===== src/rtl/adc_pkg.sv =====
// Shared types and constants for the triggered ADC capture controller.
// The optional test-pattern source is enabled by ADC_CAPTURE_TEST_PATTERN_EN (see adc_capture_ctrl).
package adc_pkg;

  typedef enum logic [2:0] {
    IDLE,
    ARM,
    WAIT_TRIG,
    CAPTURE,
    DONE
  } adc_state_t;

  localparam logic [1:0] TRIG_IMM  = 2'd0;
  localparam logic [1:0] TRIG_RISE = 2'd1;
  localparam logic [1:0] TRIG_FALL = 2'd2;

  localparam int ARM_TICKS = 2;

  // Unsigned level-crossing test; the reserved mode behaves like immediate.
  function automatic logic trig_hit(input logic [1:0] mode, input logic [7:0] prev,
                                    input logic [7:0] cur, input logic [7:0] lvl);
    case (mode)
      TRIG_RISE: trig_hit = (prev < lvl) && (cur >= lvl);
      TRIG_FALL: trig_hit = (prev >= lvl) && (cur < lvl);
      default:   trig_hit = 1'b1;
    endcase
  endfunction

endpackage


===== src/rtl/adc_sample_fifo.sv =====
// Synchronous sample FIFO with a registered head entry; capacity is exactly DEPTH entries.
module adc_sample_fifo #(
  parameter int DEPTH = 4,
  parameter int W     = 9
) (
  input  logic         Clk,
  input  logic         Reset_n,
  input  logic         flush_i,
  input  logic         push_i,
  input  logic [W-1:0] din_i,
  input  logic         pop_i,
  output logic [W-1:0] dout_o,
  output logic         valid_o,
  output logic         full_o,
  output logic         empty_o
);

  localparam int          AW       = (DEPTH > 1) ? $clog2(DEPTH) : 1;
  localparam logic [AW:0] FULL_CNT = (AW+1)'(DEPTH);

  logic [W-1:0]  mem_q [DEPTH];
  logic [AW-1:0] wr_ptr_q, rd_ptr_q, rd_ptr_d;
  logic [AW:0]   cnt_q, cnt_pop, cnt_d;
  logic [W-1:0]  dout_q, dout_d;
  logic          valid_q, do_push, do_pop;

  assign full_o  = (cnt_q == FULL_CNT);
  assign empty_o = (cnt_q == '0);
  assign do_pop  = pop_i && !empty_o;
  assign do_push = push_i && (!full_o || do_pop);
  assign dout_o  = dout_q;
  assign valid_o = valid_q;

  // The head register mirrors the entry that will be at rd_ptr after this edge.
  always_comb begin
    rd_ptr_d = rd_ptr_q + AW'(do_pop);
    cnt_pop  = cnt_q - (AW+1)'(do_pop);
    cnt_d    = cnt_pop + (AW+1)'(do_push);
    dout_d   = (cnt_pop == '0) ? din_i : mem_q[rd_ptr_d];
  end

  always_ff @(posedge Clk or negedge Reset_n) begin
    if (!Reset_n) begin
      wr_ptr_q <= '0;
      rd_ptr_q <= '0;
      cnt_q    <= '0;
      valid_q  <= 1'b0;
      dout_q   <= '0;
    end else if (flush_i) begin
      wr_ptr_q <= '0;
      rd_ptr_q <= '0;
      cnt_q    <= '0;
      valid_q  <= 1'b0;
      dout_q   <= '0;
    end else begin
      if (do_push) wr_ptr_q <= wr_ptr_q + AW'(1);
      rd_ptr_q <= rd_ptr_d;
      cnt_q    <= cnt_d;
      valid_q  <= (cnt_d != '0);
      dout_q   <= dout_d;
    end
  end

  always_ff @(posedge Clk) begin
    if (do_push && !flush_i) mem_q[wr_ptr_q] <= din_i;
  end

endmodule


===== src/rtl/adc_capture_ctrl.sv =====
// Triggered fixed-length capture controller for a parallel 8-bit ADC.
// Define ADC_CAPTURE_TEST_PATTERN_EN to add the TestMode input and internal ramp source.
//
// state     | meaning
// IDLE      | ADC output disabled, waiting for Start
// ARM       | output enabled, discarding ARM_TICKS settle samples
// WAIT_TRIG | watching samples for the trigger condition
// CAPTURE   | pushing one sample per tick until the length counter expires
// DONE      | one-cycle completion pulse
module adc_capture_ctrl
  import adc_pkg::*;
#(
  parameter int CLK_DIV    = 9,
  parameter int LEN_W      = 10,
  parameter int FIFO_DEPTH = 4
) (
  input  logic             Clk,
  input  logic             Reset_n,
  input  logic [7:0]       Data,
  output logic             nOE,
  output logic             AdcClk,
  input  logic             Start,
  input  logic             Abort,
`ifdef ADC_CAPTURE_TEST_PATTERN_EN
  input  logic             TestMode,
`endif
  input  logic [1:0]       TrigMode,
  input  logic [7:0]       TrigLevel,
  input  logic [LEN_W-1:0] CaptureLen,
  output logic [7:0]       SampleData,
  output logic             SampleValid,
  input  logic             SampleReady,
  output logic             SampleLast,
  output logic             Busy,
  output logic             Done,
  output logic             Overflow
);

  localparam int DIV_W = (CLK_DIV < 1) ? 1 : $clog2(CLK_DIV + 1);

  adc_state_t       state_q;
  logic [DIV_W-1:0] div_q;
  logic             adc_clk_q, tick, tick_d1_q;
  logic [7:0]       sample_q, sample_src, prev_q;
  logic [LEN_W-1:0] cnt_q;
  logic [1:0]       arm_q;
  logic             first_q, busy_q, noe_q, done_q, overflow_q;
  logic             push_q;
  logic [8:0]       push_data_q;
  logic             fire, capture_now, last_now, ovf_set;
  logic             fifo_full, fifo_empty, fifo_pop;
  logic [8:0]       fifo_dout;

  // A tick is the Clk edge on which AdcClk rises and the sample register loads.
  assign tick = (div_q == DIV_W'(CLK_DIV)) && !adc_clk_q;

`ifdef ADC_CAPTURE_TEST_PATTERN_EN
  logic [7:0] ramp_q;

  always_ff @(posedge Clk or negedge Reset_n) begin
    if (!Reset_n)  ramp_q <= '0;
    else if (Start) ramp_q <= '0;
    else if (tick)  ramp_q <= ramp_q + 8'd1;
  end

  assign sample_src = TestMode ? ramp_q : Data;
`else
  assign sample_src = Data;
`endif

  always_ff @(posedge Clk or negedge Reset_n) begin
    if (!Reset_n) begin
      div_q     <= '0;
      adc_clk_q <= 1'b1;
      tick_d1_q <= 1'b0;
      sample_q  <= '0;
    end else begin
      tick_d1_q <= tick;
      if (div_q == DIV_W'(CLK_DIV)) begin
        div_q     <= '0;
        adc_clk_q <= ~adc_clk_q;
      end else begin
        div_q <= div_q + DIV_W'(1);
      end
      if (tick) sample_q <= sample_src;
    end
  end

  // Edge modes need one sample of history before they may fire.
  assign fire = trig_hit(TrigMode, prev_q, sample_q, TrigLevel) &&
                !(first_q && (TrigMode == TRIG_RISE || TrigMode == TRIG_FALL));
  assign capture_now = tick_d1_q && ((state_q == CAPTURE) || (state_q == WAIT_TRIG && fire));
  assign last_now    = (cnt_q == LEN_W'(1));
  assign fifo_pop    = SampleReady && !fifo_empty;
  assign ovf_set     = push_q && fifo_full && !fifo_pop && !Abort;

  always_ff @(posedge Clk or negedge Reset_n) begin
    if (!Reset_n) begin
      state_q     <= IDLE;
      cnt_q       <= '0;
      arm_q       <= '0;
      prev_q      <= '0;
      first_q     <= 1'b0;
      busy_q      <= 1'b0;
      noe_q       <= 1'b1;
      done_q      <= 1'b0;
      overflow_q  <= 1'b0;
      push_q      <= 1'b0;
      push_data_q <= '0;
    end else begin
      push_q <= 1'b0;
      done_q <= 1'b0;
      if (ovf_set) overflow_q <= 1'b1;
      if (Abort) begin
        state_q <= IDLE;
        busy_q  <= 1'b0;
        noe_q   <= 1'b1;
      end else begin
        case (state_q)
          IDLE: begin
            if (Start && CaptureLen != '0) begin
              state_q    <= ARM;
              busy_q     <= 1'b1;
              noe_q      <= 1'b0;
              cnt_q      <= CaptureLen;
              prev_q     <= sample_q;
              arm_q      <= '0;
              overflow_q <= 1'b0;
            end
          end
          ARM: begin
            if (tick_d1_q) begin
              if (arm_q == 2'(ARM_TICKS - 1)) begin
                state_q <= WAIT_TRIG;
                first_q <= 1'b1;
              end else begin
                arm_q <= arm_q + 2'd1;
              end
            end
          end
          WAIT_TRIG, CAPTURE: begin
            if (tick_d1_q) begin
              prev_q  <= sample_q;
              first_q <= 1'b0;
              if (capture_now) begin
                push_q      <= 1'b1;
                push_data_q <= {last_now, sample_q};
                cnt_q       <= cnt_q - LEN_W'(1);
                if (last_now) begin
                  state_q <= DONE;
                  done_q  <= 1'b1;
                end else begin
                  state_q <= CAPTURE;
                end
              end
            end
          end
          DONE: begin
            state_q <= IDLE;
            busy_q  <= 1'b0;
            noe_q   <= 1'b1;
          end
          default: state_q <= IDLE;
        endcase
      end
    end
  end

  adc_sample_fifo #(
    .DEPTH (FIFO_DEPTH),
    .W     (9)
  ) u_fifo (
    .Clk     (Clk),
    .Reset_n (Reset_n),
    .flush_i (Abort),
    .push_i  (push_q),
    .din_i   (push_data_q),
    .pop_i   (fifo_pop),
    .dout_o  (fifo_dout),
    .valid_o (SampleValid),
    .full_o  (fifo_full),
    .empty_o (fifo_empty)
  );

  assign SampleData = fifo_dout[7:0];
  assign SampleLast = fifo_dout[8];
  assign nOE        = noe_q;
  assign AdcClk     = adc_clk_q;
  assign Busy       = busy_q;
  assign Done       = done_q;
  assign Overflow   = overflow_q;

endmodule


===== config.mk =====
export PLATFORM = asap7
export DESIGN_NAME = adc_capture_ctrl
export DESIGN_NICKNAME = d
export VERILOG_FILES = /design/src/rtl/adc_pkg.sv /design/src/rtl/adc_sample_fifo.sv /design/src/rtl/adc_capture_ctrl.sv
export SDC_FILE = /design/constraint.sdc
export NUM_CORES = 1
export LEC_CHECK = 0
export BUFFER_PORTS_ARGS = -buffer_cell BUFx2_ASAP7_75t_R
export CORE_MARGIN = 2
export CORE_UTILIZATION = 35
export CORNER = WC
export DETAILED_ROUTE_END_ITERATION = 8
export GPL_ROUTABILITY_DRIVEN = 0
export GPL_TIMING_DRIVEN = 0
export SLEW_MARGIN = 20
export SYNTH_ARGS = -nofsm -noshare
export SYNTH_HDL_FRONTEND = slang
export SYNTH_SLANG_ARGS = --single-unit
export TNS_END_PERCENT = 20

===== constraint.sdc =====
# times in ps, capacitances in fF
create_clock -name Clk -period 530 [get_ports Clk]
set_input_delay 0 -clock Clk [delete_from_list [all_inputs] [get_ports Clk]]
set_output_delay 0 -clock Clk [all_outputs]
set_load 10 [all_outputs]

# --- After elaboration in Yosys (flattened, before gate mapping) ---
# Memories as Yosys holds them, arrays and structs flattened.
# Cells that the tools add are included.
word_totals:
  register_bits: 69
  latch_bits: 0
  mem_bits_rw: 36
  romBits: 0
  in_bits: 33
  output_inout_bits: 15
  wordCells: 150
  mem_count: 1
op_classes:
  n_addsub: 7
  multipliers: 0
  div_mod_pow: 0
  n_lt_le_gt_ge: 4
  eq_ne: 21
  shift: 0
  muxes: 53
  bitwise: 2
  n_reduce_logical: 42
memory_table:
  columns: ["name", "depth", "word_bits", "read_ports", "rd_ports_with_merged_regs", "wr", "line", "source"]
  rows:
  - ["u_fifo.mem_q", 4, 9, 1, 0, 1, "adc_sample_fifo.sv:21", "logic [W-1:0] mem_q [DEPTH];"]
ops:
  columns: ["cell", "n"]
  rows:
  - ["2-to-1 mux 10 bit", 3]
  - ["2-to-1 mux 3 bit", 8]
  - ["2-to-1 mux 1 bit", 23]
  - ["case mux 10 bit (2 select lines)", 1]
  - ["AND reduction 5 bit", 4]
  - ["2-to-1 mux 9 bit", 2]
  - [">= comparator 8 bit", 2]
  - ["less-than comparator 8 bit", 2]
  - ["2-to-1 mux 8 bit", 2]
  - ["case mux 8 bit (2 select lines)", 1]
  - ["logical AND 1 bit", 15]
  - ["inequality test 3 bit (second input constant)", 5]
  - ["2-to-1 mux 2 bit", 6]
  - ["inequality test 2 bit (second input constant)", 6]
  - ["== test 10 x 1 -> 1 bit (second input constant)", 1]
  - ["nonzero test 10 bit", 1]
  - ["subtractor 10 x 1 -> 10 bit (second input constant)", 1]
  - ["logical NOT 3 bit", 3]
  - ["case mux 3 bit (3 select lines)", 1]
  - ["case mux 1 bit (2 select lines)", 4]
  - ["AND reduction 4 bit", 2]
  - ["nonzero test 2 bit", 4]
  - ["== test 3 x 2 -> 1 bit (second input constant)", 2]
  - ["== test 3 bit (second input constant)", 2]
  - ["17 further kinds", 28]

# --- Longest topological paths before layout ---
logic_depth:
  ltp_word: 12
  mapped_depth: 10
  depth_no_buf: 8

# --- By module ---
# From an unflattened synthesis, not the netlist that was laid out.
hier_totals:
  hier_cells: 567
  hier_area_um2: 84.622
by_module_without_submodules:
  columns: ["mod", "instances", "cells_each", "area_per_inst_um2", "seq_area_each_um2"]
  rows:
  - ["adc_capture_ctrl", 1, 306, 45.840, 19.712]
  - ["adc_sample_fifo", 1, 261, 38.783, 16.942]

# --- Worst setup path after synthesis ---
# No wires, ideal clock.
synth_path:
  kind: "flip-flop to flip-flop"
  start: "register prev_q[5]"
  end: "register push_data_q[7]"
  setup_time_ps: 36.2
  arrival_ps: 518.5
  required_ps: 493.8
  path_slack_ps: -24.8
  path_stages_with_launch: 11
  n_path_buf: 2
  synth_period_minus_slack_ps: 554.8
  path_cell_list: "DFFASRHQNx1 XNOR2x1 AO221x1 OR4x1 OA221x2 AO221x1 AND4x2 BUFx12f BUFx12f AND3x1 AOI21x1"
synth_between:
  elab_chain_cells: 8
  elab_cells_between_ends: 10
  cone_classes: "order compare: 2; mux: 1; reduce/logical: 7"
synth_rtl:
  columns: ["element", "line", "source"]
  rows:
  - ["start: declaration", "adc_capture_ctrl.sv:44", "logic [7:0] sample_q, sample_src, prev_q;"]
  - ["start signal: assignment", "adc_capture_ctrl.sv:126", "prev_q <= sample_q;"]
  - ["start signal: assignment", "adc_capture_ctrl.sv:143", "prev_q <= sample_q;"]
  - [">= comparator 8 bit / less-than comparator 8 bit (equally long branches)", "adc_pkg.sv:24, adc_pkg.sv:23", null]
  - ["logical AND 1 bit, on equally long branches", "adc_pkg.sv:24, adc_pkg.sv:23", null]
  - ["case mux 1 bit (2 select lines) (*)", "adc_pkg.sv:22", "case (mode)"]
  - ["logical AND 1 bit (*)", "adc_capture_ctrl.sv:90", "assign fire = trig_hit(TrigMode, prev_q, sample_q, TrigLevel) &&"]
  - ["logical AND 1 bit (*)", "adc_capture_ctrl.sv:92", "assign capture_now = tick_d1_q && ((state_q == CAPTURE) || (state_q == WAIT_TRIG && fire));"]
  - ["logical OR 1 bit (*)", "adc_capture_ctrl.sv:92", null]
  - ["logical AND 1 bit (*)", "adc_capture_ctrl.sv:92", null]
  - ["AND reduction 4 bit (no source line) (*)", null, null]
  - ["end signal: assignment", "adc_capture_ctrl.sv:147", "push_data_q <= {last_now, sample_q};"]
  - ["end: declaration", "adc_capture_ctrl.sv:49", "logic [8:0] push_data_q;"]
# Every way passes the cells marked *; elsewhere a longest branch is shown, timed or not.
# A chain may end at the register's enable or synchronous reset.

# --- Worst setup path in the final report ---
layout_path:
  start: "register prev_q[0]"
  end: "register cnt_q[0]"
layout_between:
  elab_chain_cells: 9
  elab_cells_between_ends: 11
  cone_classes: "order compare: 2; eq/ne: 1; mux: 1; reduce/logical: 7"
layout_rtl:
  columns: ["element", "line", "source"]
  rows:
  - [">= comparator 8 bit / less-than comparator 8 bit (equally long branches)", "adc_pkg.sv:24, adc_pkg.sv:23", null]
  - ["logical AND 1 bit, on equally long branches", "adc_pkg.sv:24, adc_pkg.sv:23", null]
  - ["case mux 1 bit (2 select lines) (*)", "adc_pkg.sv:22", null]
  - ["logical AND 1 bit (*)", "adc_capture_ctrl.sv:90", null]
  - ["logical AND 1 bit (*)", "adc_capture_ctrl.sv:92", null]
  - ["logical OR 1 bit (*)", "adc_capture_ctrl.sv:92", null]
  - ["logical AND 1 bit (*)", "adc_capture_ctrl.sv:92", null]
  - ["inequality test 2 bit (no source line) (*)", null, null]
  - ["AND reduction 5 bit (no source line) (*)", null, null]
  - ["end signal: assignment", "adc_capture_ctrl.sv:125", "cnt_q <= CaptureLen;"]
  - ["end signal: assignment", "adc_capture_ctrl.sv:148", "cnt_q <= cnt_q - LEN_W'(1);"]
  - ["end: declaration", "adc_capture_ctrl.sv:45", "logic [LEN_W-1:0] cnt_q;"]
# Marked as above.

==> results.py <==
metrics = {
    "cells_and_area": {
        "final_util_pct": 43.93,
        "final_nets": 828,
        "design_area_um2": 101.9,
        "diodes": 0,
        "synthToLayoutAreaGrowth_pct": 22.54,
        "stdcell_count": 912,
        "layout-drive-gt1-share_pct": 40.88,
    },
    "detailed_routing": {
        "drt_pre_antenna_iters": 4,
        "drt_iter0_markers": 136,
        "drc": 0,
        "wl_m4_um": 115,
        "routedWlPerCell_um": 1.817,
        "vias_per_cell": 6.510,
        "ant_nets": 0,
        "num_vias": 5937,
        "drt-m2-wl_um": 640,
        "wl_m3_um": 850,
        "drt_wl_total_um": 1657,
    },
    "power_and_ir_drop": {
        "p_leak_nw": 1172,
        "powerDensity_nw_per_um2": 4006,
        "vdd_drop_max_uv": 1658,
    },
    "floorplanning": {
        "core_um2": 231.9,
        "die_area_um2": 376.8,
        "fp-row-count": 56,
        "dieHeight_um": 19.41,
        "die_x_um": 19.41,
        "top_level_ports": 48,
        "initial_core_util_pct": 35.85,
    },
    "critical_path": {
        "setup.worst_path.end_class": "flop",
        "cp.required_ps": 602,
        "cp_cell_sequence": "OA211x2 -> AO221x1 -> OA211x2 -> OA221x2 -> AO221x1 -> BUFx3 -> NAND3x2 -> OR4x1 -> OA211x2 -> BUFx3",
        "start_kind": "flop",
        "cpMostUsedCell": "OA211x2",
        "crit_buf_inv": 2,
        "slowest_stage": "DFFASRHQNx1",
        "crit_arrival_ps": 624,
        "slowest_delay_ps": 98,
        "cpLargestDelayFamily": "compound AO/OA/AOI/OAI gates",
        "path_class": "reg2reg",
        "critPathMaxFanout": 3,
    },
    "synth": {
        "async_flop_share_pct": 65.71,
        "yosysTopAreaCell": "DFFASRHQNx1",
        "synth_seq_cells": 105,
        "synth_seq_area_share_pct": 44.09,
        "syn-cell-area_um2": 83.14,
        "synth_top_cells_by_area": "DFFASRHQNx1 31%, DFFHQNx1 13%, AOI21x1 7.6%, AND2x2 5.8%, NAND2x1 4.5%",
        "synth.cells.most_frequent": "69 x DFFASRHQNx1, 58 x INVx1, 55 x AND2x2",
        "syn_inst": 588,
        "syn_area_per_cell_um2": 0.1414,
        "synth.yosys.warnings": 1,
        "synth.most_common_cell": "DFFASRHQNx1",
        "ys_types": 47,
        "synth_top_area_share_pct": 31.46,
        "ys.flop_type": "DFFASRHQNx1",
    },
    "sta": {
        "timing.fmax_mhz": 1812,
        "setup_viol": 21,
        "finalClockSkew_ps": 8.683,
        "final-max-slew-violation-count": 0,
        "relSlewSlack_pct": 49.45,
        "period_share_pct": 104.1,
        "fin_ws_ps": -21.77,
        "rsz0062_at_grt": "yes",
        "fin_crit_ps": 551.8,
        "hold_viol_final": 0,
        "setup_tns_ps": -313.3,
        "tightest_slew_ps": 161.8,
        "hold_slack_ps": 5.400,
    },
    "clock_network": {
        "clock_latency_ps": 101,
        "cts.sinks": 105,
        "cts_tree": "built",
        "cts_max_level": 3,
        "numCtsBuffers": 9,
        "cts.clk_slew.worst_paths_ps": 51,
        "cts_root_buf": "BUFx4",
        "clockBufferDepth": 2,
    },
    "place": {
        "portBuffers": 44,
        "placed_area_um2": 93.20,
        "dp_hpwl_um": 1221,
        "dpl.cell_count": 814,
    },
    "global_route": {
        "grt.overflow.total": 0,
        "grt_start_max_net_pins": 31,
        "grtUsageTotal_pct": 5.256,
        "grt_pass1_wl_um": 2668,
        "grt_pass1_vias": 5484,
    },
    "worst_hold_path": {
        "hp-class": "in2reg",
    },
    "outcome": {
        "run_status": "finished with violations",
        "violations": "setup timing",
    },
    "flow_run": {
        "drv_cap": 0,
    },
}
[final cells by class]
| class | count | area [µm²] |
|---|---|---|
| repair buffers | 128 | 10.28 |
| flip-flops and latches | 105 | 36.65 |
| clock buffers | 10 | 1.356 |
| inverters | 61 | 2.931 |
| well taps | 112 | 3.266 |
| tie cells | 69 | 3.018 |
| clock inverters | 6 | 0.5978 |
| fillers | 1131 | 130.0 |
| plain buffers | 39 | 3.616 |
| multi-input cells | 382 | 40.15 |
[what timing repair did]
action | CTS | global route
gates cloned | 1 | 1
hold endpoints to repair | 103 | 2
setup buffers | 12 | 3
endpoints found under the setup margin | 30 | 30
pin swaps | 14 | 4
resized for setup | 8 | 9
hold buffers | 63 | 2
[stage by stage]
step / setup WS (ps) / total power [mW]
after floorplan: -20.31 / 0.2715
after global placement: -40.66 / 0.2879
after detailed placement: -42.03 / 0.2901
after CTS: -18.17 / 0.4087
after global routing: -36.16 / 0.4217
final: -21.77 / 0.4081
[worst register-to-register path, stage by stage (launching register included)]
cell and delay [ps]:
DFFASRHQNx1 98, OA211x2 61, AO221x1 48, OA211x2 61
OA221x2 56, AO221x1 48, BUFx3 33, NAND3x2 29
OR4x1 29, OA211x2 38, BUFx3 24
[state kept, by name, summed over array words and instances, names as in the netlist]
register / count
u_fifo.mem_q: 36
cnt_q: 10
push_data_q: 9
u_fifo.dout_o: 9
prev_q: 8
sample_q: 8
div_q: 4
state_q: 3
u_fifo.cnt_q: 3
arm_q: 2
u_fifo.rd_ptr_q: 2
u_fifo.wr_ptr_q: 2
AdcClk: 1
Busy: 1
Done: 1
Overflow: 1
first_q: 1
nOE: 1
push_q: 1
tick_d1_q: 1
u_fifo.valid_o: 1
[cells by family after synthesis]
group	count (synthesis)	synth area share, %
and+or+nand+nor	190	20.90
AOI/OAI and AO/OA	174	23.83
DFF	105	44.09
buffers and inverters	100	7.734
xor gates and xnor gates	15	2.911
adders and majority gates	3	0.4735
other	1	0.05261
[placed cells by master, fill, tap and decap left out, types with 8 or more instances in the layout]
master	netlist	final
BUFx2	30	146
DFFASRHQNx1	69	69
TIEHIx1	1	69
INVx1	58	57
AND2x2	55	55
AOI21x1	54	54
NAND2x1	43	43
DFFHQNx1	36	36
AO21x1	34	33
AND3x1	31	31
OA211x2	24	24
NOR2x1	20	20
OA21x2	19	19
OR3x1	13	13
OAI21x1	11	11
BUFx4	0	10
XNOR2x2	9	9
OR4x1	8	8
[per-layer routing]
layer / global-route usage (%) / share of wire [%] / vias to the layer above
M1: - / - / 2334
M2: 11.16 / 39 / 3289
M3: 11.00 / 51 / 267
M4: 1.717 / 6.9 / 47
M5: 1.617 / 3.1 / 0
M6: 0 / 0 / 0
M7: 0 / 0 / -
[path summary, 6_finish.rpt]
kind                            cells past startpoint               start  slack (ps)            endpoint
worst max-delay path                               10           prev_q[0]         -22            cnt_q[0]
worst min-delay path                                5       CaptureLen[4]           5            cnt_q[4]
worst max register to register                     10           prev_q[0]         -22            cnt_q[0]
worst min register to register                      1  u_fifo.mem_q[0][4]          76  u_fifo.mem_q[0][4]
max in group asynchronous                           6             Reset_n         371                 nOE
min in group asynchronous                           5             Reset_n           9    u_fifo.dout_o[2]
[power breakdown]
| part | total [mW] | switching [mW] | internal, mW |
|---|---|---|---|
| logic | 0.100 | 0.0481 | 0.0511 |
| registers | 0.196 | 0.0174 | 0.178 |
| clock network | 0.112 | 0.0671 | 0.0449 |
| total | 0.408 | 0.133 | 0.274 |
No activity file was read; power rests on OpenSTA's default activity.
